$ cat config.mk
export PLATFORM = ihp-sg13g2
export DESIGN_NAME = arbitro_vc_sched
export DESIGN_NICKNAME = d
export VERILOG_FILES = /design/src/rtl/arbitro_vc_sched.sv
export SDC_FILE = /design/constraint.sdc
export NUM_CORES = 1
export LEC_CHECK = 0
export ABC_AREA = 1
export BUFFER_PORTS_ARGS = -buffer_cell sg13g2_buf_2
export CAP_MARGIN = 15
export CORE_AREA = 20 20 83 86
export DETAILED_ROUTE_END_ITERATION = 10
export DIE_AREA = 0 0 103 106
export HOLD_SLACK_MARGIN = 0.15
export MAX_ROUTING_LAYER = Metal4
export SLEW_MARGIN = 20
export SYNTH_ARGS = -nofsm -noshare
export SYNTH_HDL_FRONTEND = slang
export SYNTH_SLANG_ARGS = --single-unit
$ cat constraint.sdc
create_clock -name clk -period 0.8 [get_ports clk]
set_input_delay 0.04 -clock clk [delete_from_list [all_inputs] [get_ports clk]]
set_output_delay 0.04 -clock clk [all_outputs]
set_load 0.005 [all_outputs]
$ cat src/rtl/arbitro_vc_sched.sv
// Two-VC to two-destination scheduler: weighted VC0 priority with VC1 anti-starvation,
// almost-full back-pressure through a STALL state, and one-cycle pop-to-push routing.
module arbitro_vc_sched #(
  parameter int DATA_W      = 6,
  parameter int VC0_WEIGHT  = 3,
  parameter int RESUME_WAIT = 2
) (
  input  logic              clk,
  input  logic              reset,
  input  logic              VC0_empty,
  input  logic              VC1_empty,
  input  logic [DATA_W-1:0] VC0_data,
  input  logic [DATA_W-1:0] VC1_data,
  input  logic              D0_almost_full,
  input  logic              D1_almost_full,
  input  logic              D0_full,
  input  logic              D1_full,
  output logic              VC0_pop,
  output logic              VC1_pop,
  output logic              D0_push,
  output logic              D1_push,
  output logic [DATA_W-1:0] data_out,
  output logic [1:0]        state,
  output logic              err_overflow
);

  localparam int WCNT_W = (VC0_WEIGHT < 1) ? 1 : $clog2(VC0_WEIGHT + 1);
  localparam int RCNT_W = (RESUME_WAIT < 1) ? 1 : $clog2(RESUME_WAIT + 1);
  localparam logic [WCNT_W-1:0] W_MAX  = WCNT_W'(VC0_WEIGHT);
  localparam logic [RCNT_W-1:0] R_WAIT = RCNT_W'(RESUME_WAIT);

  typedef enum logic [1:0] {
    IDLE  = 2'd0,
    SERVE = 2'd1,
    STALL = 2'd2
  } state_t;

  state_t            r_state;
  state_t            w_state_next;
  logic [WCNT_W-1:0] r_wcnt;
  logic [WCNT_W-1:0] w_wcnt_next;
  logic [RCNT_W-1:0] r_rcnt;
  logic [RCNT_W-1:0] w_rcnt_next;
  logic [RCNT_W-1:0] w_rcnt_inc;
  logic              r_pd0;
  logic              r_pd1;
  logic              r_err;

  logic              w_any_af;
  logic              w_pop_en;
  logic              w_grant0;
  logic              w_grant1;
  logic              w_valid;
  logic              w_to_d1;
  logic [1:0]        w_full;
  logic [1:0]        w_sel;
  logic [1:0]        w_push;
  logic [1:0]        w_ovf;

  assign w_any_af = D0_almost_full | D1_almost_full | D0_full | D1_full;
  assign w_pop_en = ~reset & (r_state != STALL) & ~w_any_af;

  // VC1 wins only once VC0 has used its weight, and wcnt clears on that grant
  assign w_grant0 = ~VC0_empty & (VC1_empty | (r_wcnt < W_MAX));
  assign w_grant1 = ~w_grant0 & ~VC1_empty;
  assign VC0_pop  = w_pop_en & w_grant0;
  assign VC1_pop  = w_pop_en & w_grant1;

  always_comb begin
    w_wcnt_next = r_wcnt;
    if (VC0_pop) begin
      if (r_wcnt != W_MAX) w_wcnt_next = r_wcnt + 1'b1;
    end else if (VC1_pop) begin
      w_wcnt_next = '0;
    end
  end

  assign w_rcnt_inc = r_rcnt + 1'b1;

  always_comb begin
    w_state_next = r_state;
    w_rcnt_next  = '0;
    if (w_any_af) begin
      w_state_next = STALL;
    end else if (r_state == STALL) begin
      if (w_rcnt_inc >= R_WAIT) begin
        w_state_next = IDLE;
      end else begin
        w_rcnt_next = w_rcnt_inc;
      end
    end else if (~VC0_empty | ~VC1_empty) begin
      w_state_next = SERVE;
    end else begin
      w_state_next = IDLE;
    end
  end

  // Source data arrives the cycle after the pop, selected by the registered pop flags
  assign w_valid  = r_pd0 | r_pd1;
  assign data_out = r_pd0 ? VC0_data : (r_pd1 ? VC1_data : '0);
  assign w_to_d1  = data_out[DATA_W-1];
  assign w_full   = {D1_full, D0_full};

  for (genvar gi = 0; gi < 2; gi++) begin : g_dest
    assign w_sel[gi]  = w_valid & (w_to_d1 == (gi == 1));
    assign w_push[gi] = ~reset & w_sel[gi] & ~w_full[gi];
    assign w_ovf[gi]  = w_sel[gi] & w_full[gi];
  end

  assign D0_push      = w_push[0];
  assign D1_push      = w_push[1];
  assign state        = r_state;
  assign err_overflow = r_err;

  always_ff @(posedge clk) begin
    if (reset) begin
      r_state <= IDLE;
      r_wcnt  <= '0;
      r_rcnt  <= '0;
      r_pd0   <= 1'b0;
      r_pd1   <= 1'b0;
      r_err   <= 1'b0;
    end else begin
      r_state <= w_state_next;
      r_wcnt  <= w_wcnt_next;
      r_rcnt  <= w_rcnt_next;
      r_pd0   <= VC0_pop;
      r_pd1   <= VC1_pop;
      r_err   <= r_err | (|w_ovf);
    end
  end

endmodule

==> reports/qor.yml, run 1 <==
floorplanning:
  nWellTaps: 0
  die_h_um: 106
  rows: 16
  initial_core_util_pct: 25.2
  pin_count: 33
  coreArea_um2: 3770
  die_area_um2: 10900
  die_w_um: 103
power:
  power.total_uw: 888
  clockPowerShare_pct: 20.4
  p_int_uw: 744
  power-per-cell-area_nw_per_um2: 544
  peakVddDrop_uv: 7120
  p_leak_nw: 138
  sw_frac_of_total_pct: 16.2
  p_switching_uw: 144
  pwr-share-comb_pct: 10.4
  pwr-share-seq_pct: 69.1
finish:
  nNetsFinal: 162
  area_growth_pct: 71.2
  n_antenna_cell: 0
  postLayoutCoreUtil_pct: 43.2
  drive_gt1_share_pct: 43.3
timing:
  post-route-period-util_pct: 108
  rsz0062_at_grt: "yes"
  drv_fanout: 0
  period_minus_slack_ns: 0.863
  finalHoldViolCount: 0
  slew_headroom_pct: 93.8
  fmax_mhz: 1160
  hold_slack_ns: 0.161
  fin_worst_skew_ns: 0.00971
  setup_ws_ns: -0.0632
  setup_viol: 12
  tightest_slew_ns: 0.156
  drv_slew: 0
synthesis:
  ys_ff_latch: 9
  ys_types: 19
  syn_area_um2: 953
  yosysWarnings: 1
  synthTopCellsByArea: "dfrbpq_1 (46%), nand2_1 (9.1%), inv_1 (8.6%)"
  synth_area_leader_cell: "dfrbpq_1"
  ys_seq_area_share_pct: 46.3
  avgSynthCellArea_um2: 13.0
  synth_cells: 73
  synth_top_area_share_pct: 46.3
drt:
  vias_per_cell: 4.40
  wl_metal4_um: 20
  first_pass_iters: 4
  vias: 620
  metal2Wirelength_mm: 1.51
  drtIter0Drc: 18
  routed_wl_mm: 2.65
  ant_nets: 0
  wl_metal3_mm: 1.12
  wire_per_inst_um: 18.8
  drc: 0
worst_setup_path:
  endpoint_kind: "primary output"
  critPathBufInv: 4
  worstPathMaxFanout: 3
  slowest_delay_ns: 0.20
  slowest_stage: "dfrbpq_2"
  cp_top_family: "buffers and inverters"
  critPathKind: "flip-flop to primary output"
  crit_chain: "inv_2, nand2_2, nor2b_2, buf_2, nand2_2, inv_1, buf_2"
  worstPathRequired_ns: 0.76
  cp-start-kind: "flip-flop"
  cp.arrival_ns: 0.82
status:
  violations: "setup timing"
  status: "finished, violations left"
placement:
  place_hpwl_mm: 1.99
  globalplace.congestion: 0.686
  port_buffers: 32
hold_path:
  hold_class: "input pin to flip-flop"
clock_tree:
  cts_tree: "built"
  htree_levels: 1
  clock_latency_ns: 0.16
  cts.sinks: 9
  clockBufferDepth: 2
  clk_pin_slew_ns: 0.06
  cts_inserted_buffers: 3
  root_buffer: "buf_2"
global_route:
  grt_pass1_vias: 639
  grt_use_total_pct: 5.01
  antenna_found_initial: 0
  grt_max_degree: 6
  grt_overflow: 0
  grt_pass1_wl_mm: 4.08
run:
  maxCapViolCount: 0
==> placed cells by master (no fill, tap or decap) <==
master / netlist / layout
inv_1: 15 / 12
nor2b_1: 1 / 1
a21oi_1: 4 / 4
dlygate4sd2_1: 0 / 1
tiehi: 1 / 9
tielo: 1 / 1
nand4_1: 1 / 1
nor3_2: 0 / 2
nor2_2: 3 / 6
buf_2: 0 / 38
nor2_1: 5 / 2
nor3_1: 3 / 1
nand2_1: 12 / 10
nand3_1: 2 / 2
buf_1: 0 / 14
nand2b_1: 3 / 3
dfrbpq_1: 9 / 6
dlygate4sd3_1: 0 / 5
dfrbpq_2: 0 / 3
nand2_2: 2 / 4
inv_2: 1 / 4
o21ai_1: 7 / 7
buf_8: 0 / 1
nor2b_2: 1 / 1
inv_4: 0 / 1
a22oi_1: 1 / 1
nand2b_2: 1 / 1
==> state kept, by name, summed over array words and instances (netlist names) <==
name          flops
r_pd1             1
r_wcnt            2
state             2
r_rcnt            2
r_pd0             1
err_overflow      1
==> worst paths after layout <==
check | startpoint | to | slack [ns] | cells after the start
hold / removal | D1_almost_full | state[1] | 0.16 | 5
setup / recovery | state[0] | VC1_pop | -0.06 | 7
hold reg to reg | r_rcnt[0] | r_rcnt[0] | 0.29 | 1
setup reg to reg | state[0] | r_wcnt[1] | -0.06 | 8
==> cells in the mapped netlist <==
| library cell | number |
|---|---|
| nand4_1 | 1 |
| o21ai_1 | 7 |
| a22oi_1 | 1 |
| nand2b_2 | 1 |
| nor2b_1 | 1 |
| nor2_2 | 3 |
| nor2_1 | 5 |
| tielo | 1 |
| nor2b_2 | 1 |
| tiehi | 1 |
| dfrbpq_1 | 9 |
| nand2b_1 | 3 |
| nand2_2 | 2 |
| nand2_1 | 12 |
| nand3_1 | 2 |
| inv_2 | 1 |
| a21oi_1 | 4 |
| nor3_1 | 3 |
| inv_1 | 15 |
==> kinds of logic after synthesis <==
| family | share of synthesized area (%) |
|---|---|
| flops | 46.3 |
| compound gates | 11.6 |
| other cells | 1.52 |
| buf+inv | 9.33 |
| simple gates | 31.2 |
==> power by group through the flow <==
stage	clock, mW	sequential [mW]	combinational, mW
after global routing	0.209	0.613	0.102
final	0.182	0.614	0.0927
after global placement	0	0.622	0.0679
after CTS	0.187	0.613	0.0850
after detailed placement	0	0.622	0.0690
after floorplan	0	0.622	0.0250
==> area by class of cell <==
type	count	area, µm²
timing repair buffer	56	539
inverter	16	99.8
fill	266	2140
clock inverter	1	5.44
clock buffer	3	27.2
sequential	9	446
multi-input combinational	46	441
tie	10	72.6
==> stage by stage <==
step           setup slack [ns]  TNS [ns]  std cells  area, µm²
2_1_floorplan            0.0734         0         81       1010
3_3_place_gp             0.0200         0        118       1340
3_5_place_dp             0.0203         0        118       1340
4_1_cts                 -0.0544    -0.474        139       1570
5_1_grt                  -0.140     -1.36        141       1630
6_report                -0.0632    -0.353        141       1630
==> tightest hold or removal path, cell delays in order <==
cell     delay [ns]
buf_2          0.05
nor2_2         0.03
nand2_1        0.04
inv_1          0.03
a21oi_1        0.06
==> layer usage <==
metal   global-route usage, %  part of all wire (%)
Metal5                      -                     0
Metal4                      0                  0.75
Metal3                   5.50                    42
Metal2                   9.33                    57
==> what timing repair did <==
item                                    in CTS  in global routing
hold buffers                                 5                  1
hold endpoints to repair                     6                  1
pin swaps                                    2                  6
gates resized for setup                      9                 11
endpoints found under the setup margin      10                 17
setup buffers                               12                  4
(Power assumes the default switching activity.)
==> inputs of run 2 (changes only) <==
--- a/config.mk
+++ b/config.mk
@@ -9,7 +9,8 @@
 export BUFFER_PORTS_ARGS = -buffer_cell sg13g2_buf_2
 export CAP_MARGIN = 15
-export CORE_AREA = 20 20 83 86
+export CORE_AREA = 35 35 98 101
+export CTS_CLUSTER_DIAMETER = 40
 export DETAILED_ROUTE_END_ITERATION = 10
-export DIE_AREA = 0 0 103 106
+export DIE_AREA = 0 0 133 136
 export HOLD_SLACK_MARGIN = 0.15
 export MAX_ROUTING_LAYER = Metal4
==> constraint.sdc (replaced) <==
create_clock -name clk -period 0.8 [get_ports clk]
set_input_delay 0.12 -clock clk [delete_from_list [all_inputs] [get_ports clk]]
set_output_delay 0.12 -clock clk [all_outputs]
set_load 0.005 [all_outputs]
==> reports/qor.yml, run 2 (synthesized netlist as in run 1, its figures left out) <==
placement:
  port_buffers: 32  # unchanged
  globalplace.congestion: 0.722  # +5.3%
  placedInstanceArea_um2: 1410  # +5.4%
  pre_cts_ws_ns: -0.0394  # -0.0597 ns
  place_hpwl_mm: 2.59  # +30%
clock_tree:
  cts_inserted_buffers: 3  # unchanged
  clockBufferDepth: 2  # unchanged
  cts_tree: "built"
  htree_levels: 1  # unchanged
  clk_pin_slew_ns: 0.06  # about the same
  root_buffer: "buf_2"
  cts.sinks: 9  # unchanged
  clock_latency_ns: 0.16  # about the same
floorplanning:
  coreArea_um2: 3800  # +0.77%
  die_area_um2: 18100  # +66%
  rows: 16  # unchanged
  initial_core_util_pct: 25.0  # -0.19 points
  nWellTaps: 0  # unchanged
  pin_count: 33  # unchanged
  die_w_um: 133  # +29%
  die_h_um: 136  # +28%
drt:
  top_layer: "Metal4"
  ant_nets: 0  # unchanged
  routed_wl_mm: 3.29  # +24%
  wl_metal3_mm: 1.78  # +59%
  first_pass_iters: 4  # unchanged
  drtIter0Drc: 23  # +5
  wl_metal4_um: 45  # +130%
  wire_per_inst_um: 22.0  # +17%
  drc: 0  # unchanged
  metal2Wirelength_mm: 1.46  # -3.6%
  vias_per_cell: 4.42  # +0.58%
  vias: 659  # +6.3%
timing:
  fin_worst_skew_ns: 0.00141  # -0.00830 ns
  post-route-period-util_pct: 117  # +9.4 points
  tightest_slew_ns: 0.134  # -0.0214 ns
  rsz0062_at_grt: "yes"
  drv_slew: 0  # unchanged
  setup_ws_ns: -0.138  # -0.0749 ns
  finalHoldViolCount: 0  # unchanged
  period_minus_slack_ns: 0.938  # +0.0749 ns
  fmax_mhz: 1070  # -8.0%
  slew_headroom_pct: 94.6  # +0.85 points
  setup_viol: 15  # +3
  tns_ns: -1.49  # -1.13 ns
  drv_fanout: 0  # unchanged
  hold_slack_ns: 0.219  # +0.0577 ns
finish:
  layout_common_cells: "buf_2 (36), buf_1 (25), inv_1 (11)"
  area_growth_pct: 80.4
  n_antenna_cell: 0  # unchanged
  layout_commonest_cell: "buf_2"
  nNetsFinal: 170  # +4.9%
  fin_area_um2: 1720  # +5.3%
  drive_gt1_share_pct: 45.6  # +2.4 points
status:
  violations: "setup timing"
  status: "finished, violations left"
power:
  p_leak_nw: 140  # +1.3%
  p_switching_uw: 153  # +6.9%
  sw_frac_of_total_pct: 17.1  # +0.96 points
  p_int_uw: 742  # -0.32%
  pwr-share-comb_pct: 10.5  # about the same
  power-per-cell-area_nw_per_um2: 521  # -4.3%
  pwr-share-seq_pct: 68.5  # -0.6 points
  peakVddDrop_uv: 6240  # -12%
  clockPowerShare_pct: 21.0  # +0.6 points
worst_setup_path:
  endpoint_kind: "primary output"
  slowest_stage: "dfrbpq_2"
  cp.arrival_ns: 0.82  # about the same
  critPathKind: "flip-flop to primary output"
  cp_top_family: "compound AO/OA/AOI/OAI gates"
  slowest_delay_ns: 0.20  # about the same
  critPathBufInv: 2  # -2
  worstPathRequired_ns: 0.68  # -0.08 ns
  crit_chain: "inv_2, nor2_2, a22oi_1, o21ai_1, nor3_2, buf_2"
  worstPathMaxFanout: 3  # unchanged
  cp-start-kind: "flip-flop"
run:
  maxCapViolCount: 0  # unchanged
global_route:
  grt_max_degree: 6  # unchanged
  grt_use_total_pct: 3.30  # -1.7 points
  grt_pass1_vias: 644  # +0.78%
  grt_pass1_wl_mm: 4.44  # +8.8%
  antenna_found_initial: 0  # unchanged
  grt_overflow: 0  # unchanged
hold_path:
  hold_class: "input pin to flip-flop"
==> run 2: power groups by stage <==
stage / clock network [mW] / logic (mW) / registers [mW]
4_1_cts: 0.191 / 0.0882 / 0.612
6_report: 0.188 / 0.0936 / 0.614
3_5_place_dp: 0 / 0.0763 / 0.622
5_1_grt: 0.213 / 0.102 / 0.613
2_1_floorplan: 0 / 0.0250 / 0.622
3_3_place_gp: 0 / 0.0742 / 0.622
==> run 2: routing by layer <==
layer	vias up	global-route usage [%]
Metal1	372	-
Metal4	0	0
Metal3	14	4.87
Metal2	273	4.56
Metal5	-	-
==> run 2: final cells by class <==
type	instances	area (µm²)
timing repair buffer	64	608
clock inverter	1	5.44
fill	251	2080
clock buffer	3	27.2
multi-input combinational	46	454
inverter	16	102
sequential	9	450
tie	10	72.6
==> run 2: worst min-delay path: stages <==
cell	delay, ns
buf_2	0.06
buf_1	0.12
a21oi_1	0.05
==> run 2: metrics by stage <==
stage / std cells / utilization, % / power, mW
after floorplan: 81 / - / 0.647
final: 149 / 45.2 / 0.895
after CTS: 145 / 42.9 / 0.891
after detailed placement: 128 / 37.1 / 0.699
after global routing: 149 / 45.2 / 0.928
after global placement: 128 / 37.1 / 0.697
==> run 2: worst paths after layout <==
path | startpoint | endpoint | slack [ns] | cells past startpoint
setup reg to reg | r_pd1 | err_overflow | -0.12 | 11
hold reg to reg | r_rcnt[0] | r_rcnt[0] | 0.28 | 1
hold / removal | reset | state[1] | 0.22 | 3
setup / recovery | r_pd1 | D0_push | -0.14 | 6
==> run 2: timing repair <==
action | in CTS | in global routing
gates cloned | 0 | 0
setup buffers | 11 | 6
resized for setup | 18 | 14
pin swaps | 5 | 7
hold buffers | 2 | 0
setup endpoints to repair | 10 | 16
hold endpoints to repair | 1 | 0
==> inputs of run 3 (changes only) <==
- CELL_PAD_IN_SITES_DETAIL_PLACEMENT: not set -> 1
- CELL_PAD_IN_SITES_GLOBAL_PLACEMENT: not set -> 2
- CORE_AREA: 35 35 98 101 -> not set
- CORE_MARGIN: not set -> 35
- CORE_UTILIZATION: not set -> 24
- DIE_AREA: 0 0 133 136 -> not set
- PLACE_DENSITY_LB_ADDON: not set -> 0.1
- clock period: 0.8 -> 0.93 ns (I/O delays scaled with it)
==> reports/qor.yml, run 3 (synthesized netlist as in run 1, its figures left out) <==
finish:
  fillerInstances: 291  # +16%
  n_antenna_cell: 0  # unchanged
  layout_common_cells: "buf_2 (34), buf_1 (19), inv_1 (11)"
  nNetsFinal: 160  # -5.9%
  area_growth_pct: 66.9
  fin_area_um2: 1590  # -7.5%
  layout_commonest_cell: "buf_2"
  register_area_um2: 450  # unchanged
  multiInputGateArea_um2: 434  # -4.4%
  drive_gt1_share_pct: 43.2  # -2.5 points
placement:
  placedInstanceArea_um2: 1320  # -6.7%
  pre_cts_ws_ns: 0.0251  # +0.0645 ns
  port_buffers: 32  # unchanged
  globalplace.congestion: 0.619  # -14%
  place_hpwl_mm: 2.63  # +1.5%
floorplanning:
  die_h_um: 133  # -2.2%
  die_area_um2: 17700  # -2.2%
  rows: 15  # -1
  nWellTaps: 0  # unchanged
  initial_core_util_pct: 26.7  # +1.7 points
  die_w_um: 133  # unchanged
  pin_count: 33  # unchanged
  coreArea_um2: 3570  # -6.2%
global_route:
  grt_overflow: 0  # unchanged
  grt_max_degree: 6  # unchanged
  antenna_found_initial: 0  # unchanged
  grt_use_total_pct: 3.42  # +0.12 points
  grt_pass1_vias: 657  # +2.0%
  grt_pass1_wl_mm: 4.53  # +1.9%
clock_tree:
  clk_pin_slew_ns: 0.06  # about the same
  clock_latency_ns: 0.16  # about the same
  root_buffer: "buf_2"
  htree_levels: 1  # unchanged
  cts_tree: "built"
  cts.sinks: 9  # unchanged
  cts_inserted_buffers: 3  # unchanged
  clockBufferDepth: 2  # unchanged
drt:
  drtIter0Drc: 22  # -4.3%
  wire_per_inst_um: 23.9  # +8.2%
  ant_nets: 0  # unchanged
  vias_per_cell: 4.30  # -2.7%
  first_pass_iters: 4  # unchanged
  drc: 0  # unchanged
  vias: 598  # -9.3%
  routed_wl_mm: 3.32  # +0.94%
timing:
  rsz0062_at_grt: "yes"
  tightest_slew_ns: 0.170  # +0.0360 ns
  hold_slack_ns: 0.174  # -0.0444 ns
  slew_headroom_pct: 93.2  # -1.4 points
  setup_viol: 6  # -9
  setup_ws_ns: -0.0435  # +0.0946 ns
  drv_slew: 0  # unchanged
  finalHoldViolCount: 0  # unchanged
  period_minus_slack_ns: 0.974
  fin_worst_skew_ns: 0.000403  # -0.00100 ns
  drv_fanout: 0  # unchanged
  post-route-period-util_pct: 105
  fmax_mhz: 1030
power:
  p_leak_nw: 115  # -18%
  peakVddDrop_uv: 3330  # -47%
  power-per-cell-area_nw_per_um2: 479  # -8.0%
run:
  maxCapViolCount: 0  # unchanged
worst_setup_path:
  cp-start-kind: "flip-flop"
  cp.arrival_ns: 0.83  # about the same
  worstPathMaxFanout: 4  # +1
  critPathKind: "flip-flop to primary output"
  endpoint_kind: "primary output"
  critPathLaunch: "r_pd0"
  r2r-start: "r_wcnt[0]"
  worstPathRequired_ns: 0.79  # +0.11 ns
hold_path:
  hold_class: "input pin to flip-flop"
  min_from: "reset"
status:
  status: "finished, violations left"
  violations: "setup timing"
[run 3: through the flow]
step	instances	util (%)	TNS [ns]	power, mW
after CTS	129	41.2	-0.0416	0.765
after detailed placement	115	36.9	0	0.597
final	139	44.6	-0.0995	0.762
after global placement	115	36.9	0	0.596
after floorplan	81	-	0	0.556
after global routing	139	44.6	-0.893	0.794
[run 3: final timing paths]
| check | to | slack, ns | cells after the start |
|---|---|---|---|
| setup reg to reg | r_wcnt[0] | 0.06 | 9 |
| hold / removal | r_wcnt[0] | 0.17 | 4 |
| setup / recovery | D0_push | -0.04 | 5 |
| hold reg to reg | r_rcnt[0] | 0.30 | 1 |
[run 3: power breakdown]
part,total [mW],switching (mW),internal [mW]
Clock,0.161,0.0938,0.0676
Sequential,0.527,0.00272,0.525
Combinational,0.0728,0.0321,0.0406
[run 3: critical path: stages (launching register included)]
cell and delay, ns:
dfrbpq_2 0.21, nor2_2 0.04, a22oi_1 0.11, o21ai_1 0.10
nor3_1 0.11, buf_2 0.11
[run 3: cell type report]
type                            instances  area share, %
Inverter                               16           6.39
Tie cell                               10           4.57
Clock buffer                            3           1.71
Timing Repair Buffer                   54           31.4
Clock inverter                          1          0.342
Sequential cell                         9           28.3
Multi-Input combinational cell         46           27.3
[run 3: repair_timing]
action                                  in CTS  in global routing
hold buffers                                 2                  0
pin swaps                                    2                  6
endpoints found under the setup margin       8                 10
gates resized for setup                     10                 10
hold endpoints to repair                     1                  0
setup buffers                                8                 11
[run 3: routing by layer]
layer   share of wire (%)  track usage [%]  vias up  wire length [µm]
Metal5                  0                -        -                 0
Metal4               0.69                0        0                23
Metal3                 38             3.84        6              1260
Metal2                 61             6.30      239              2030
Metal1                  -                -      353                 -
